### config.mk
export PLATFORM = asap7
export DESIGN_NAME = multi_operand_accum_adder
export DESIGN_NICKNAME = d
export VERILOG_FILES = /design/src/rtl/multi_operand_accum_adder.sv
export SDC_FILE = /design/constraint.sdc
export NUM_CORES = 1
export LEC_CHECK = 0
export BUFFER_PORTS_ARGS = -buffer_cell BUFx4_ASAP7_75t_R
export CAP_MARGIN = 5
export CORE_MARGIN = 0.75
export CORE_UTILIZATION = 50
export CORNER = TC
export CTS_CLUSTER_DIAMETER = 25
export CTS_CLUSTER_SIZE = 40
export DETAILED_ROUTE_END_ITERATION = 8
export PLACE_DENSITY = 0.72
export SYNTH_ARGS = -nofsm -noshare
export SYNTH_HDL_FRONTEND = slang
export SYNTH_SLANG_ARGS = --single-unit
### constraint.sdc
# times in ps, capacitances in fF
create_clock -name clk -period 730 [get_ports clk]
set_clock_uncertainty 15 [all_clocks]
set_input_delay 146 -clock clk [delete_from_list [all_inputs] [get_ports clk]]
set_output_delay 146 -clock clk [all_outputs]
set_load 5 [all_outputs]
### src/rtl/multi_operand_accum_adder.sv
// rtl/multi_operand_accum_adder.sv - accumulates N_OPS operands per group and presents a registered sum
//
// Purpose: adds or subtracts a stream of N_OPS unsigned operands into an
// accumulator. The result is registered into z with a sticky carry/borrow
// flag, and it is held while downstream applies backpressure.
// Optional feature: define ACCUM_SATURATE_EN to clamp the accumulator
// (carry -> all-ones, borrow -> 0) instead of wrapping it.
//
// Ports:
//   clk       - single clock, rising edge
//   reset     - asynchronous active-high reset, clears all state
//   a         - unsigned operand
//   sub       - 1 = subtract a, 0 = add a (ignored on the first operand of a group)
//   in_valid  - operand valid
//   in_ready  - block can accept an operand (combinational from state)
//   flush     - synchronous abort of the current group
//   z         - registered group result
//   out_valid - z holds a completed group result
//   out_ready - downstream accepts z
//   ovf       - sticky carry/borrow of the group, valid with out_valid
//   op_count  - operands accepted in the current group
module multi_operand_accum_adder #(
  parameter int WIDTH = 8,
  parameter int N_OPS = 4,
  parameter int CNT_W = $clog2(N_OPS + 1)
) (
  input  logic             clk,
  input  logic             reset,
  input  logic [WIDTH-1:0] a,
  input  logic             sub,
  input  logic             in_valid,
  output logic             in_ready,
  input  logic             flush,
  output logic [WIDTH-1:0] z,
  output logic             out_valid,
  input  logic             out_ready,
  output logic             ovf,
  output logic [CNT_W-1:0] op_count
);

  localparam logic [1:0] IDLE  = 2'd0;
  localparam logic [1:0] ACCUM = 2'd1;
  localparam logic [1:0] DONE  = 2'd2;

  // op_count value while the final operand of a group is being accepted.
  localparam logic [CNT_W-1:0] LAST_CNT = CNT_W'(N_OPS - 1);

  logic [1:0]       state;
  logic [WIDTH-1:0] acc;

  logic [WIDTH:0]   sum_ext;
  logic             carry;
  logic [WIDTH-1:0] next_acc;

  assign in_ready = (state != DONE);

  // Bit WIDTH of the extended result is the carry on add and the borrow on
  // subtract, because both operands are zero-extended.
  always_comb begin
    sum_ext  = '0;
    carry    = 1'b0;
    next_acc = '0;
    if (sub) begin
      sum_ext = {1'b0, acc} - {1'b0, a};
    end else begin
      sum_ext = {1'b0, acc} + {1'b0, a};
    end
    carry = sum_ext[WIDTH];
`ifdef ACCUM_SATURATE_EN
    if (carry) begin
      next_acc = sub ? '0 : '1;
    end else begin
      next_acc = sum_ext[WIDTH-1:0];
    end
`else
    next_acc = sum_ext[WIDTH-1:0];
`endif
  end

  always_ff @(posedge clk or posedge reset) begin
    if (reset) begin
      state     <= IDLE;
      acc       <= '0;
      z         <= '0;
      ovf       <= 1'b0;
      out_valid <= 1'b0;
      op_count  <= '0;
    end else if (flush) begin
      // flush wins over any handshake in the same cycle; z keeps its last value.
      state     <= IDLE;
      acc       <= '0;
      ovf       <= 1'b0;
      out_valid <= 1'b0;
      op_count  <= '0;
    end else begin
      case (state)
        IDLE: begin
          if (in_valid) begin
            acc      <= a;
            ovf      <= 1'b0;
            op_count <= CNT_W'(1);
            if (N_OPS == 1) begin
              z         <= a;
              out_valid <= 1'b1;
              state     <= DONE;
            end else begin
              state <= ACCUM;
            end
          end
        end
        ACCUM: begin
          if (in_valid) begin
            acc      <= next_acc;
            ovf      <= ovf | carry;
            op_count <= op_count + CNT_W'(1);
            if (op_count == LAST_CNT) begin
              // The result is registered on the edge that takes the last operand.
              z         <= next_acc;
              out_valid <= 1'b1;
              state     <= DONE;
            end
          end
        end
        DONE: begin
          if (out_ready) begin
            out_valid <= 1'b0;
            op_count  <= '0;
            state     <= IDLE;
          end
        end
        default: begin
          state <= IDLE;
        end
      endcase
    end
  end

endmodule
### asap7_excerpts/config.mk
# From asap7/config.mk (excerpt)
# The design's config.mk overrides what is set with ?=.
export DONT_USE_CELLS          = *x1p*_ASAP7* *xp*_ASAP7*
export DONT_USE_CELLS          += SDF* ICG*
export MIN_ROUTING_LAYER       ?= M2
export MIN_CLK_ROUTING_LAYER   ?= M4
export MAX_ROUTING_LAYER       ?= M7
### asap7_excerpts/tech.lef
# From asap7/lef/asap7_tech_1x_201209.lef (excerpt)
LAYER M2
  TYPE ROUTING ;
  DIRECTION HORIZONTAL ;
  WIDTH 0.018 ;
  PITCH 0.045 0.036 ;
END M2
LAYER M3
  TYPE ROUTING ;
  DIRECTION VERTICAL ;
  PITCH 0.036 ;
  WIDTH 0.018 ;
END M3
LAYER M4
  TYPE ROUTING ;
  DIRECTION HORIZONTAL ;
  PITCH 0.048 ;
  WIDTH 0.024 ;
END M4
LAYER M5
  TYPE ROUTING ;
  DIRECTION VERTICAL ;
  PITCH 0.048 ;
  WIDTH 0.024 ;
END M5
LAYER M6
  TYPE ROUTING ;
  DIRECTION HORIZONTAL ;
  PITCH 0.064 ;
  WIDTH 0.032 ;
END M6
LAYER M7
  TYPE ROUTING ;
  DIRECTION VERTICAL ;
  PITCH 0.064 ;
  WIDTH 0.032 ;
  TYPE ROUTING ;
  DIRECTION VERTICAL ;
END M7
# From asap7/lef/asap7sc7p5t_28_R_1x_220121a.lef (excerpt)
SITE asap7sc7p5t
  CLASS CORE ;
  SIZE 0.054 BY 0.270 ;
END asap7sc7p5t
### asap7_excerpts/setRC.tcl
# From asap7/setRC.tcl (excerpt)
# Resistance in kohm and capacitance in fF, per um of wire. Final timing uses extracted values instead.
set_layer_rc -layer M2 -resistance 4.62311E-02 -capacitance 1.84542E-01
set_layer_rc -layer M3 -resistance 3.63251E-02 -capacitance 1.53955E-01
set_layer_rc -layer M4 -resistance 2.03083E-02 -capacitance 1.89434E-01
set_layer_rc -layer M5 -resistance 1.93005E-02 -capacitance 1.71593E-01
set_layer_rc -layer M6 -resistance 1.18619E-02 -capacitance 1.76146E-01
set_layer_rc -layer M7 -resistance 1.25311E-02 -capacitance 1.47030E-01
set_wire_rc -signal -resistance 3.23151E-02 -capacitance 1.73323E-01
set_wire_rc -clock -resistance 5.13971E-02 -capacitance 1.44549E-01
### asap7_excerpts/cells.lib
/* Parts of the Liberty data used for synthesis and timing (excerpt, values as in the source). It
   holds, for a selection of cell families, the type with the most total area after synthesis of the
   first run. Some cells of the worst setup path after layout of the first run are included. Some of
   that path's arcs have their delay table, in full. Where several tables fit an arc's edges, the
   slowest sets its delay; tables that set no delay on this path are left out. The other tables are
   samples, cut to their first index points. All files have the units and conditions of the first.
   Everything else is left out. */
/* asap7/lib/NLDM/asap7sc7p5t_AO_RVT_TT_nldm_211120.lib.gz */
library (asap7sc7p5t_AO_RVT_TT_nldm_211120) {
  delay_model : table_lookup;
  capacitive_load_unit (1,ff);
  leakage_power_unit : "1pW";
  time_unit : "1ps";
  voltage_unit : "1V";
  nom_temperature : 25;
  nom_voltage : 0.7;
  operating_conditions (PVT_0P7V_25C) {
    process : 1;
    temperature : 25;
    voltage : 0.7;
  }
  cell (AO21x1_ASAP7_75t_R) {
    area : 0.08748;
    leakage_power () {
      value : 121.333;
    }
    pin (Y) {
      direction : output;
      function : "(A1 * A2) + (B)";
      max_capacitance : 46.08;
    }
    pin (A1) {
      direction : input;
      capacitance : 0.556025;
    }
    pin (A2) {
      direction : input;
      capacitance : 0.57002;
    }
    pin (B) {
      direction : input;
      capacitance : 0.570737;
    }
  }
}
/* asap7/lib/NLDM/asap7sc7p5t_INVBUF_RVT_TT_nldm_220122.lib.gz */
library (asap7sc7p5t_INVBUF_RVT_TT_nldm_211120) {
  cell (INVx1_ASAP7_75t_R) {
    area : 0.04374;
    leakage_power () {
      value : 51.1588;
    }
    pin (Y) {
      direction : output;
      function : "!A";
      max_capacitance : 46.08;
    }
    pin (A) {
      direction : input;
      capacitance : 0.619928;
    }
  }
}
/* asap7/lib/NLDM/asap7sc7p5t_OA_RVT_TT_nldm_211120.lib.gz */
library (asap7sc7p5t_OA_RVT_TT_nldm_211120) {
  lu_table_template (delay_template_7x7_x1) {
    variable_1 : input_net_transition;
    variable_2 : total_output_net_capacitance;
  }
  power_lut_template (power_template_7x7_x1) {
    variable_1 : input_transition_time;
    variable_2 : total_output_net_capacitance;
  }
  cell (OA211x2_ASAP7_75t_R) {
    area : 0.11664;
    pin (Y) {
      direction : output;
      function : "(A1 * B * C) + (A2 * B * C)";
      max_capacitance : 92.16;
      timing () {
        related_pin : "C";
        timing_sense : positive_unate;
        timing_type : combinational;
        when : "(A1 * A2 * B)";
        cell_fall (delay_template_7x7_x1) {
          index_1 ("5, 10, 20, 40, 80, 160, 320");
          index_2 ("1.44, 2.88, 5.76, 11.52, 23.04, 46.08, 92.16");
          values ( \
            "37.0058, 41.0607, 47.5157, 58.1901, 77.7215, 115.512, 190.652", \
            "38.6479, 42.7264, 49.1665, 59.8445, 79.4002, 117.215, 192.336", \
            "42.104, 46.1781, 52.5883, 63.3702, 82.926, 120.724, 195.861", \
            "49.774, 53.8421, 60.2916, 71.0875, 90.6308, 128.458, 203.58", \
            "64.0913, 68.2256, 74.6866, 85.4773, 104.973, 142.811, 217.838", \
            "86.499, 91.0953, 98.195, 109.334, 129.061, 166.855, 241.953", \
            "118.42, 123.889, 131.769, 143.737, 163.894, 201.632, 276.585" \
          );
        }
      }
    }
    pin (A1) {
      direction : input;
      capacitance : 0.488092;
    }
    pin (A2) {
      direction : input;
      capacitance : 0.516908;
    }
    pin (B) {
      direction : input;
      capacitance : 0.393812;
    }
    pin (C) {
      direction : input;
      capacitance : 0.404454;
    }
  }
  cell (OA21x2_ASAP7_75t_R) {
    area : 0.10206;
    leakage_power () {
      value : 177.822;
    }
    pin (Y) {
      direction : output;
      function : "(A1 * B) + (A2 * B)";
      max_capacitance : 92.16;
      internal_power () {
        related_pin : "B";
        when : "(!A1 * A2)";
        rise_power (power_template_7x7_x1) {
          index_1 ("5, 10");
          index_2 ("1.44, 2.88, 5.76");
          values ( \
            "0.171632, 0.179926, 0.188341", \
            "0.167973, 0.176017, 0.184647" \
          );
        }
      }
    }
    pin (A1) {
      direction : input;
      capacitance : 0.554684;
    }
    pin (A2) {
      direction : input;
      capacitance : 0.584891;
    }
    pin (B) {
      direction : input;
      capacitance : 0.572654;
    }
  }
}
/* asap7/lib/NLDM/asap7sc7p5t_SEQ_RVT_TT_nldm_220123.lib */
library (asap7sc7p5t_SEQ_RVT_TT_nldm_220123) {
  power_lut_template (passive_power_template_7x1) {
    variable_1 : input_transition_time;
  }
  cell (DFFASRHQNx1_ASAP7_75t_R) {
    area : 0.37908;
    leakage_power () {
      value : 288.555;
    }
    pin (QN) {
      direction : output;
      function : "IQN";
      max_capacitance : 46.08;
    }
    pin (CLK) {
      direction : input;
      capacitance : 0.462899;
      internal_power () {
        when : "(!D * !RESETN * !SETN * !QN)";
        rise_power (passive_power_template_7x1) {
          index_1 ("5, 10");
          values ( \
            "0.267014, 0.264108" \
          );
        }
      }
    }
    pin (D) {
      direction : input;
      capacitance : 0.561679;
    }
    pin (RESETN) {
      direction : input;
      capacitance : 0.73979;
    }
    pin (SETN) {
      direction : input;
      capacitance : 1.07945;
    }
    ff (IQN,IQNN) {
      clear : "!SETN";
      clocked_on : "CLK";
      next_state : "!D";
      preset : "!RESETN";
    }
  }
}
/* asap7/lib/NLDM/asap7sc7p5t_SIMPLE_RVT_TT_nldm_211120.lib.gz */
library (asap7sc7p5t_SIMPLE_RVT_TT_nldm_211120) {
  lu_table_template (delay_template_7x7_x1) {
    variable_1 : input_net_transition;
    variable_2 : total_output_net_capacitance;
  }
  cell (AND2x2_ASAP7_75t_R) {
    area : 0.08748;
    pin (Y) {
      direction : output;
      function : "(A * B)";
      max_capacitance : 92.16;
      timing () {
        related_pin : "B";
        timing_sense : positive_unate;
        timing_type : combinational;
        cell_rise (delay_template_7x7_x1) {
          index_1 ("5, 10, 20, 40, 80, 160, 320");
          index_2 ("1.44, 2.88, 5.76, 11.52, 23.04, 46.08, 92.16");
          values ( \
            "19.3874, 22.9997, 29.2926, 41.028, 63.9819, 109.645, 200.823", \
            "21.042, 24.6474, 30.9179, 42.684, 65.5665, 111.298, 202.421", \
            "24.0901, 27.6689, 33.958, 45.7099, 68.6626, 114.338, 205.529", \
            "29.1856, 32.8519, 39.2134, 50.9233, 73.883, 119.549, 210.757", \
            "35.9253, 39.6315, 46.0417, 57.8838, 80.9535, 126.654, 217.862", \
            "44.7857, 48.6958, 55.1477, 66.9493, 90.0904, 136.087, 227.247", \
            "55.5272, 59.9823, 66.7524, 78.5316, 101.355, 147.208, 238.648" \
          );
        }
      }
    }
    pin (A) {
      direction : input;
      capacitance : 0.483326;
    }
    pin (B) {
      direction : input;
      capacitance : 0.526322;
    }
  }
  cell (XNOR2x2_ASAP7_75t_R) {
    area : 0.16038;
    pin (Y) {
      direction : output;
      function : "(A * B) + (!A * !B)";
      max_capacitance : 92.16;
      timing () {
        related_pin : "A";
        timing_sense : negative_unate;
        timing_type : combinational;
        when : "!B";
        cell_rise (delay_template_7x7_x1) {
          index_1 ("5, 10, 20, 40, 80, 160, 320");
          index_2 ("1.44, 2.88, 5.76, 11.52, 23.04, 46.08, 92.16");
          values ( \
            "28.9337, 32.2517, 38.2546, 49.8189, 72.6851, 118.278, 209.394", \
            "30.276, 33.5852, 39.6059, 51.1662, 74.0161, 119.601, 210.722", \
            "32.8098, 36.1155, 42.1273, 53.6845, 76.5503, 122.143, 213.258", \
            "36.9053, 40.2208, 46.2383, 57.7968, 80.6537, 126.248, 217.367", \
            "42.6232, 45.9272, 51.9456, 63.5697, 86.4447, 132.03, 223.129", \
            "50.4936, 53.8069, 59.8415, 71.4536, 94.323, 139.968, 231.065", \
            "61.3151, 64.664, 70.7141, 82.2829, 105.116, 150.627, 241.484" \
          );
        }
      }
    }
    pin (A) {
      direction : input;
      capacitance : 0.972655;
    }
    pin (B) {
      direction : input;
      capacitance : 0.940348;
    }
  }
}
[Cells and area after synthesis of the first run, for the excerpt's cell types]
Instances and area
  DFFASRHQNx1: number 23, area 8.719 um2
  OA21x2: number 18, area 1.837 um2
  AO21x1: number 18, area 1.575 um2
  INVx1: number 32, area 1.400 um2
  XNOR2x2: number 6, area 0.962 um2
  AND2x2: number 10, area 0.875 um2
  OA211x2: number 4, area 0.467 um2
  other types (29): number 120, area 13.603 um2
  all cells: number 231, area 29.437 um2

[Worst setup path after layout of the first run, arc by arc]
Extracted parasitics: loads include the wires, and delays are computed at the effective capacitance, not at the whole load.
Start of the path
  path type: input-to-reg
  input arrival: 146.0 ps
Arc by arc
  BUFx4: arc A -> Y, edges fall -> fall, input wire delay 0.0 ps, slew at the input 0.1 ps, output load 7.54 fF, arc delay 29.8 ps, output arrival 175.9 ps
  INVx2: arc A -> Y, edges fall -> rise, input wire delay 0.8 ps, slew at the input 21.7 ps, output load 10.90 fF, arc delay 31.1 ps, output arrival 207.8 ps
  AND2x2: arc B -> Y, edges rise -> rise, input wire delay 0.9 ps, slew at the input 52.9 ps, output load 1.00 fF, arc delay 30.2 ps, output arrival 238.9 ps
  XNOR2x2: arc B -> Y, edges rise -> fall, input wire delay 0.1 ps, slew at the input 11.1 ps, output load 2.07 fF, arc delay 37.4 ps, output arrival 276.4 ps
  FAx1: arc B -> CON, edges fall -> rise, input wire delay 0.1 ps, slew at the input 14.3 ps, output load 3.27 fF, arc delay 43.6 ps, output arrival 320.2 ps
  FAx1: arc CI -> CON, edges rise -> fall, input wire delay 0.1 ps, slew at the input 75.2 ps, output load 3.34 fF, arc delay 51.5 ps, output arrival 371.8 ps
  OR4x1: arc C -> Y, edges fall -> fall, input wire delay 0.2 ps, slew at the input 64.4 ps, output load 0.63 fF, arc delay 46.0 ps, output arrival 418.0 ps
  AO33x2: arc B1 -> Y, edges fall -> fall, input wire delay 0.0 ps, slew at the input 13.8 ps, output load 2.11 fF, arc delay 42.1 ps, output arrival 460.1 ps
  AO211x2: arc A2 -> Y, edges fall -> fall, input wire delay 0.5 ps, slew at the input 18.1 ps, output load 0.49 fF, arc delay 24.7 ps, output arrival 485.3 ps
  OA211x2: arc C -> Y, edges fall -> fall, input wire delay 0.0 ps, slew at the input 7.7 ps, output load 2.70 fF, arc delay 41.4 ps, output arrival 526.7 ps
  XNOR2x2: arc A -> Y, edges fall -> rise, input wire delay 0.3 ps, slew at the input 19.9 ps, output load 0.61 fF, arc delay 30.9 ps, output arrival 557.9 ps
  AO21x1: arc A2 -> Y, edges rise -> rise, input wire delay 0.0 ps, slew at the input 9.6 ps, output load 0.61 fF, arc delay 17.7 ps, output arrival 575.6 ps
At the end point
  data arrival time: 575.7 ps
  data required time: 748.6 ps
  path slack: 172.9 ps

==> results.sh, run 1 <==
export IMPL_synthTopCellsByArea="DFFASRHQNx1, OA21x2, AO21x1"
export IMPL_drv_slew=0
export IMPL_final_common_cell="INVx1"
export IMPL_grt_max_degree=24
export IMPL_num_nets_final=289
export IMPL_synth_top_area_share_pct=29.6
export IMPL_critPathCapture="z[7]"
export IMPL_synth_warning_count=1
export IMPL_core_um2=57.6
export IMPL_clockBufferDepth=2
export IMPL_rsz0062_at_grt="no"
export IMPL_top_usage_layer="M2"
export IMPL_p_leak_nw=24.9
export IMPL_wl_per_cell_um=1.65
export IMPL_dieArea_um2=84.1
export IMPL_grt_usage_pct=8.07
export IMPL_hold_class="reg -> reg"
export IMPL_synth_distinct_cells=36
export IMPL_drc_errors=0
export IMPL_drive_above_1_share_pct=33.5
export IMPL_synth_largest_area_cell="DFFASRHQNx1"
export IMPL_cts_inserted_buffers=3
export IMPL_cts_resized=0
export IMPL_crit_type="in -> reg"
export IMPL_area_delta_synth_final_pct=15.1
export IMPL_vdd_ir_drop_max_uv=689
export IMPL_startpoint="sub"
export IMPL_port_buffers=27
export IMPL_dp_hpwl_um=433
export IMPL_status="complete, no violations"
export IMPL_postCtsSetupRepairBufs=0
export IMPL_startpoint_type="primary input"
export IMPL_min_period_ps=557
export IMPL_worstSkewPairLatency_ps=49
export IMPL_end_kind="register"
export IMPL_ys_ff_latch=23
export IMPL_max_slew_worst_pin_slew_ps=195
export IMPL_dr_total_vias=2259
export IMPL_clock_root_buffer="BUFx2"
export IMPL_regToRegSetupSlack_ps=302
export IMPL_syn_inst=231
export IMPL_initial_core_util_pct=51.1
export IMPL_layout_common_cells="INVx1, BUFx4, DFFASRHQNx1, TIEHIx1"
export IMPL_gp_congestion=0.567
export IMPL_detail_route_antenna_nets=0
export IMPL_holdWs_ps=44.9
export IMPL_arrival_ps=576
export IMPL_multi_input_area_um2=18.0
export IMPL_cts_sinks=23
export IMPL_hold_viol=0
export IMPL_nFillCells=343
export IMPL_fmax_mhz=1800
export IMPL_grt_pass1_wl_um=912
export IMPL_critPathMaxFanout=15
export IMPL_via_per_inst=6.89
export IMPL_r2r_start="acc[0]"
export IMPL_firstDrtPassIters=4
export IMPL_wl_um=542
export IMPL_gr_total_overflow=0
export IMPL_regArea_um2=8.72
export IMPL_drv_cap=0
export IMPL_slew_headroom_pct=39.1
export IMPL_cts_tree="built"
export IMPL_holdBufCountCts=0
export IMPL_power_density_nw_per_um2=2630
export IMPL_worst_ep_required_time_ps=749
export IMPL_rr_worst_depth=9
export IMPL_m2_usage_pct=18.0
export IMPL_htree_levels=1
export IMPL_finalSetupViolCount=0
export IMPL_r2r_end="z[7]"
export IMPL_fin_crit_sh_pct=76.3
export IMPL_drt_iter0_drc=29
export IMPL_use_m3_pct=17.2
export IMPL_finalSetupTns_ps=0
export IMPL_clkTransAtPathRegs_ps=39
export IMPL_grt_pass1_vias=2084
export IMPL_finalWorstSetupSlack_ps=173
export IMPL_grtUsagem4_pct=1.63
export IMPL_antenna_cells=0
export IMPL_io_pin_count=28
export IMPL_die_y_um=9.17
export IMPL_die_width_um=9.17
export IMPL_syn_avg_cell_area_um2=0.127
export IMPL_syn_area_um2=29.4
export IMPL_yosysSeqAreaShare_pct=29.6
export IMPL_place_worst_setup_slack_ps=121
export IMPL_rows=28
==> layer usage <==
| layer | up-vias | wire, µm | share of wire (%) |
|---|---|---|---|
| M4 | 26 | 30 | 5.5 |
| M7 | - | 0 | 0 |
| M2 | 1250 | 198 | 37 |
| M3 | 119 | 294 | 54 |
| M5 | 0 | 18 | 3.3 |
| M6 | 0 | 0 | 0 |
| M1 | 864 | - | - |
==> layout make-up <==
class                           instances  area share, %
Tie cell                               23           2.97
Tap cell                               56           4.82
Timing Repair Buffer                   27           8.13
Clock buffer                            4          0.861
Sequential cell                        23           25.7
Inverter                               33           4.30
Multi-Input combinational cell        162           53.2
==> state kept, by name (all words and copies together) (netlist names) <==
| name | cells |
|---|---|
| ovf | 1 |
| state | 2 |
| op_count | 3 |
| z | 8 |
| acc | 8 |
| out_valid | 1 |
==> critical path, cell delays in order <==
cell,delay (ps)
BUFx4,30
INVx2,31
AND2x2,30
XNOR2x2,37
FAx1,44
FAx1,52
OR4x1,46
AO33x2,42
AO211x2,25
OA211x2,41
XNOR2x2,31
AO21x1,18
==> per-stage QoR <==
| step | std cells | power [mW] | area [µm²] | utilization [%] |
|---|---|---|---|---|
| detailed placement | 324 | 0.0729 | 33.6 | 58.4 |
| finish | 328 | 0.0890 | 33.9 | 58.9 |
| floorplan | 253 | 0.0663 | 30.4 | - |
| CTS | 328 | 0.0891 | 33.9 | 58.9 |
| global route | 328 | 0.0925 | 33.9 | 58.9 |
| global placement | 324 | 0.0727 | 33.6 | 58.4 |
==> cells by family after synthesis <==
| logic type | count (synthesis) | share of synthesized area (%) |
|---|---|---|
| other | 1 | 0.149 |
| adders and majority gates | 3 | 1.83 |
| AOI/OAI and AO/OA | 66 | 27.1 |
| DFF | 23 | 29.6 |
| buffers and inverters | 45 | 9.01 |
| and+or+nand+nor | 84 | 27.3 |
| xor gates and xnor gates | 9 | 4.95 |
==> synthesized netlist by cell type <==
cell         count
XNOR2x2          6
TIEHIx1          1
OA211x2          4
OA31x2           4
OR2x2            9
OA22x2           1
OR3x1           10
OA21x2          18
AO32x1           7
AO22x1           1
OA33x2           1
AOI21x1          4
OR4x1            6
AOI211x1         4
BUFx2            6
XNOR2x1          1
AO21x1          18
NOR3x1           4
BUFx6f           4
INVx2            1
INVx1           32
AO33x2           1
OR5x1            3
AND3x1           9
AOI221x1         1
NAND2x1         12
AND2x2          10
FAx1             2
NAND3x1          2
MAJx2            1
XOR2x2           2
BUFx3            2
NOR2x1          13
AO211x2          2
DFFASRHQNx1     23
AND4x1           6
==> worst min-delay path by stage <==
stage,slack (ps),cells past startpoint,to,start
after global placement,47,1,out_valid,out_valid
after CTS,46,1,out_valid,out_valid
after global routing,48,1,out_valid,out_valid
after detailed placement,48,1,out_valid,out_valid
final,45,1,out_valid,out_valid
after floorplan,44,1,out_valid,out_valid
==> where the power goes <==
part	internal [mW]	leakage (nW)	switching, mW
Combinational	0.0205	21.2	0.0235
Sequential	0.0264	3.48	0.00176
Clock	0.00561	0.273	0.0113
No activity file was read; power rests on OpenSTA's default activity.
==> run 2, diff against run 1 <==
Settings changed: PLACE_DENSITY 0.72 to 0.75.
Clock period 730 ps to 470 ps, I/O delays scaled along.
==> run 2 against run 1 <==
  * Die area unchanged
  * Register-to-register slack got worse by 250 ps
  * Clock power rose by 66%
  * Critical path type unchanged
  * Largest power group unchanged
==> results.sh, run 2 (synthesized netlist as in run 1, its figures left out) <==
export IMPL_status="complete, no violations"
export IMPL_hold_class="in -> reg"
export IMPL_drive_above_1_share_pct=36.0
export IMPL_num_nets_final=300
export IMPL_via_per_inst=6.88
export IMPL_instances_no_fill=339
export IMPL_finalSetupViolCount=0
export IMPL_fin_crit_sh_pct=95.6
export IMPL_r2r_start="acc[0]"
export IMPL_whs_path_depth=2
export IMPL_cp_depth=12
export IMPL_wl_per_cell_um=1.71
export IMPL_min_to="out_valid"
export IMPL_initial_core_util_pct=51.1
export IMPL_antenna_cells=0
export IMPL_hp_start="flush"
export IMPL_drv_slew=0
export IMPL_gp_congestion=0.552
export IMPL_die_width_um=9.17
export IMPL_slowest_delay_ps=51
export IMPL_slew_headroom_pct=34.3
export IMPL_regToRegSetupSlack_ps=50
export IMPL_cts_inserted_buffers=3
export IMPL_cts_sinks=23
export IMPL_min_period_ps=449
export IMPL_final_common_cell="INVx1"
export IMPL_place_inst=335
export IMPL_worst_ep_required_time_ps=491
export IMPL_max_slew_worst_pin_slew_ps=210
export IMPL_arrival_ps=470
export IMPL_place_worst_setup_slack_ps=-36.4
export IMPL_fmax_mhz=2230
export IMPL_rows=28
export IMPL_critPathMaxFanout=5
export IMPL_startpoint_type="primary input"
export IMPL_power_density_nw_per_um2=4110
export IMPL_drt_iter0_drc=48
export IMPL_path_cells="BUFx4, INVx8, AND2x4, XNOR2x2, FAx1, FAx1, OR4x1, AO33x2, AO211x2, OA211x2, XNOR2x2, AO21x1"
export IMPL_postCtsSetupRepairBufs=0
export IMPL_r2r_end="z[7]"
export IMPL_clkTransAtPathRegs_ps=45
export IMPL_cts_resized=0
export IMPL_firstDrtPassIters=3
export IMPL_dp_hpwl_um=449
export IMPL_rr_worst_depth=9
export IMPL_p_leak_nw=26.5
export IMPL_area_delta_synth_final_pct=18.9
export IMPL_grt_max_degree=24
export IMPL_hold_viol=0
export IMPL_end_kind="register"
export IMPL_crit_type="in -> reg"
export IMPL_drc_errors=0
export IMPL_gr_total_overflow=0
export IMPL_detail_route_antenna_nets=0
export IMPL_cpLargestDelayFamily="compound AO/OA/AOI/OAI gates"
export IMPL_grt_pass1_vias=2094
export IMPL_die_y_um=9.17
export IMPL_htree_levels=1
export IMPL_worstSkewPairLatency_ps=51
export IMPL_drv_cap=0
export IMPL_wl_um=578
export IMPL_largestRegisters="acc: 8 flops, z: 8 flops, op_count: 3 flops"
export IMPL_holdBufCountCts=0
export IMPL_dr_total_vias=2331
export IMPL_finalSetupTns_ps=0
export IMPL_grt_pass1_wl_um=953
export IMPL_io_pin_count=28
export IMPL_cp_num_buf_inv=2
export IMPL_clockBufferDepth=2
export IMPL_grt_usage_pct=8.43
export IMPL_vdd_ir_drop_max_uv=2050
export IMPL_layout_common_cells="INVx1, BUFx4, DFFASRHQNx1, TIEHIx1"
export IMPL_clock_root_buffer="BUFx2"
export IMPL_port_buffers=27
export IMPL_slowest_stage="FAx1"
export IMPL_rsz0062_at_grt="no"
export IMPL_finalWorstSetupSlack_ps=20.7
export IMPL_cts_tree="built"
export IMPL_core_um2=57.6
export IMPL_dieArea_um2=84.1
-- run 2: cell count changes in the layout (fill, tap and decap cells not counted), sizes merged --
cell,before,now
INV,33,34
BUF,31,41
-- run 2: worst max-delay path by stage --
stage	startpoint	end
3_5_place_dp	sub	z[7]
5_1_grt	sub	z[7]
4_1_cts	sub	z[7]
2_1_floorplan	sub	z[7]
6_report	sub	z[7]
3_3_place_gp	sub	z[7]
-- run 2: area by class of cell --
class,count,area [µm²]
tie,23,1.01
clock inverter,1,0.0875
clock buffer,3,0.219
fill,341,22.6
inverter,33,1.55
multi-input combinational,162,18.1
sequential,23,8.72
tap,56,1.63
timing repair buffer,38,3.72
-- run 2: where the power goes --
part | total [mW] | switching, mW | leakage (nW) | internal, mW
logic | 0.0723 | 0.0376 | 22.8 | 0.0347
clock network | 0.0280 | 0.0202 | 0.307 | 0.00774
registers | 0.0436 | 0.00267 | 3.48 | 0.0409
-- run 2: stage by stage --
stage	power [mW]	hold WS (ps)	util [%]	area, µm²
CTS	0.144	41.3	60.8	35.0
detailed placement	0.117	48.6	60.3	34.7
global placement	0.117	47.3	60.3	34.7
floorplan	0.104	44.2	-	30.9
finish	0.144	41.8	60.8	35.0
global route	0.149	41.0	60.8	35.0
-- run 2: metal layers --
layer | GRT usage (%) | vias up | share of wire [%] | wire (µm)
M7 | 0 | - | 0 | 0
M2 | 19.2 | 1311 | 37 | 213
M4 | 1.58 | 20 | 6.4 | 37
M5 | 1.11 | 0 | 1.9 | 11
M1 | - | 884 | - | -
M6 | 0 | 0 | 0 | 0
M3 | 18.4 | 116 | 55 | 316
==> run 3, diff against run 2 <==
Settings changed: ABC_AREA set to 1, PLACE_DENSITY 0.75 to 0.74.
==> run 3 against run 2 <==
  * Via count decreased by 7.1%
  * Largest power group unchanged
  * First-iteration DRC count down 38%
  * Critical endpoint is now ovf
  * Fmax increased by 12%
  * Utilization shrank 0.32 points
  * Sequential cell count unchanged
  * Routed wire length down 13%
  * Combinational power is 120% higher
  * Final area grew 2.3%
  * Worst setup slack gained 48 ps
  * Die area rose by 4.1%
  * Clock-buffer cell count up 1
==> results.sh, run 3 <==
export IMPL_dp_hpwl_um=428
export IMPL_r2r_start="state[1]"
export IMPL_hold_viol=0
export IMPL_max_slew_worst_pin_slew_ps=193
export IMPL_regToRegSetupSlack_ps=107
export IMPL_synthTopCellsByArea="DFFASRHQNx1, OAI21x1, NAND2x1"
export IMPL_arrival_ps=419
export IMPL_synth_largest_area_cell="DFFASRHQNx1"
export IMPL_synth_ff_type="DFFASRHQNx1"
export IMPL_cts_resized=0
export IMPL_yosysMostFrequentCell="INVx1"
export IMPL_critPathMaxFanout=5
export IMPL_syn_avg_cell_area_um2=0.117
export IMPL_cts_inserted_buffers=3
export IMPL_async_reset_ff_share_pct=100
export IMPL_worst_ep_required_time_ps=488
export IMPL_syn_inst=263
export IMPL_end_kind="register"
export IMPL_synth_warning_count=1
export IMPL_wl_per_cell_um=1.37
export IMPL_layout_common_cells="INVx1, NAND2x1, OAI21x1"
export IMPL_yosys_top_cells_count="INVx1, NAND2x1, OAI21x1, AO21x1, NOR2x1"
export IMPL_holdBufCountCts=0
export IMPL_vdd_ir_drop_max_uv=2100
export IMPL_yosysSeqAreaShare_pct=28.2
export IMPL_status="complete, no violations"
export IMPL_cts_sinks=23
export IMPL_via_per_inst=5.92
export IMPL_power_density_nw_per_um2=7290
export IMPL_dr_total_vias=2166
export IMPL_die_y_um=9.36
export IMPL_area_delta_synth_final_pct=16.0
export IMPL_drt_iter0_drc=30
export IMPL_die_width_um=9.36
export IMPL_worstSkewPairLatency_ps=49
export IMPL_slew_headroom_pct=39.6
export IMPL_ys_ff_latch=23
export IMPL_clockBufferDepth=2
export IMPL_finalSetupViolCount=0
export IMPL_startpoint_type="primary input"
export IMPL_num_nets_final=327
export IMPL_multi_input_area_um2=18.4
export IMPL_drv_slew=0
export IMPL_fmax_mhz=2490
export IMPL_rr_worst_depth=8
export IMPL_io_pin_count=28
export IMPL_core_um2=59.2
export IMPL_cp_num_buf_inv=3
export IMPL_cts_tree="built"
export IMPL_whs_path_depth=1
export IMPL_synth_top_area_share_pct=28.2
export IMPL_wl_um=501
export IMPL_drive_above_1_share_pct=19.4
export IMPL_min_period_ps=401
export IMPL_min_to="acc[3]"
export IMPL_wl_m3_um=263
export IMPL_hp_start="acc[3]"
export IMPL_largestRegisters="acc: 8 flops, z: 8 flops, op_count: 3 flops"
export IMPL_grt_max_degree=24
export IMPL_slowest_stage="FAx1"
export IMPL_syn_area_um2=30.9
export IMPL_postCtsSetupRepairBufs=0
export IMPL_detail_route_antenna_nets=0
export IMPL_clock_root_buffer="BUFx2"
export IMPL_hold_class="reg -> reg"
export IMPL_finalSetupTns_ps=0
export IMPL_fin_crit_sh_pct=85.4
export IMPL_gr_total_overflow=0
export IMPL_nFillCells=356
export IMPL_path_cells="BUFx4, INVx2, OAI21x1, AO21x1, OA21x2, FAx1, AND2x2, INVx1, OAI21x1, OAI21x1, NAND2x1, NOR2x1, OAI21x1, AND2x2, OAI21x1, NAND2x2"
export IMPL_dieArea_um2=87.6
export IMPL_grt_usage_pct=7.48
export IMPL_cpLargestDelayFamily="compound AO/OA/AOI/OAI gates"
export IMPL_initial_core_util_pct=52.2
export IMPL_drv_cap=0
export IMPL_gp_congestion=0.548
export IMPL_grt_pass1_vias=2117
export IMPL_synth_distinct_cells=28
export IMPL_grt_pass1_wl_um=868
export IMPL_r2r_end="z[3]"
export IMPL_dr_wl_m4_um=26
export IMPL_clkTransAtPathRegs_ps=37
export IMPL_fin_util_pct=60.5
export IMPL_final_common_cell="INVx1"
export IMPL_firstDrtPassIters=3
export IMPL_rsz0062_at_grt="no"
export IMPL_p_leak_nw=24.7
export IMPL_htree_levels=1
export IMPL_wl_m2_um=199
export IMPL_port_buffers=27
export IMPL_slowest_delay_ps=43
export IMPL_regArea_um2=8.72
export IMPL_crit_type="in -> reg"
export IMPL_drc_errors=0
export IMPL_antenna_cells=0
export IMPL_cp_common_cell="OAI21x1"
export IMPL_rows=28
## run 3: cell count changes after synthesis, sizes merged, moves of 8 or more
cell and delta:
OA21 -14, NAND2 +22, NOR2 +15, OR2 -9, AO21 +8, AOI21 +13
OAI21 +29, INV +26
## run 3: worst max-delay path by stage
stage	start	endpoint	slack, ps	depth (start not counted)
after floorplan	sub	ovf	30	16
after global placement	sub	ovf	21	16
after detailed placement	sub	ovf	13	16
after CTS	sub	ovf	69	16
after global routing	sub	ovf	55	16
final	sub	ovf	69	16
## run 3: stage by stage
stage	setup slack [ps]	hold slack (ps)	std cells	power (mW)	area (µm²)
after floorplan	29.9	44.7	285	0.203	31.8
after global placement	20.8	48.7	362	0.230	35.4
after detailed placement	13.5	49.2	362	0.230	35.4
after CTS	69.1	46.7	366	0.263	35.8
after global routing	55.2	50.7	366	0.273	35.8
final	68.7	46.0	366	0.261	35.8
## run 3: logic make-up (layout without fill, tap and decap cells)
family                   count (synthesis)  in the layout  share of synthesized area, %
AO/OA/AOI/OAI                           80             80                          27.6
XOR/XNOR                                 5              5                          2.60
adder cells (fa/ha/maj)                  2              2                          1.32
buffers and inverters                   67             92                          11.9
flip-flops                              23             23                          28.2
other                                    1             23                         0.142
AND/OR/NAND/NOR                         85             85                          28.2
## run 3: power by group
part	internal, mW	total [mW]	switching (mW)	leakage [nW]
clock network	0.0155	0.0329	0.0174	0.512
logic	0.0619	0.157	0.0953	20.6
registers	0.0614	0.0710	0.00961	3.51
## run 3: worst register-to-register path: stages (launching register included)
cell and delay (ps):
DFFASRHQNx1 80, INVx1 40, NOR2x1 47, NAND2x1 34, NOR2x1 26, AND2x2 42, INVx2 35, NOR2x1 21
AO21x1 25
## run 3: cell type report
cell class	instances	share of cell area [%]
clock buffer	4	1.18
tap	56	4.56
inverter	59	7.41
multi-input combinational	172	51.5
sequential	23	24.3
timing repair buffer	29	8.18
tie	23	2.81
## run 3: metal layers
metal	share of wire (%)	global-route usage, %	vias to the layer above
M1	-	-	891
M5	2.2	1.28	0
M6	0	0	0
M2	40	15.9	1188
M4	5.2	2.21	20
M3	52	16.5	67
M7	0	0	-
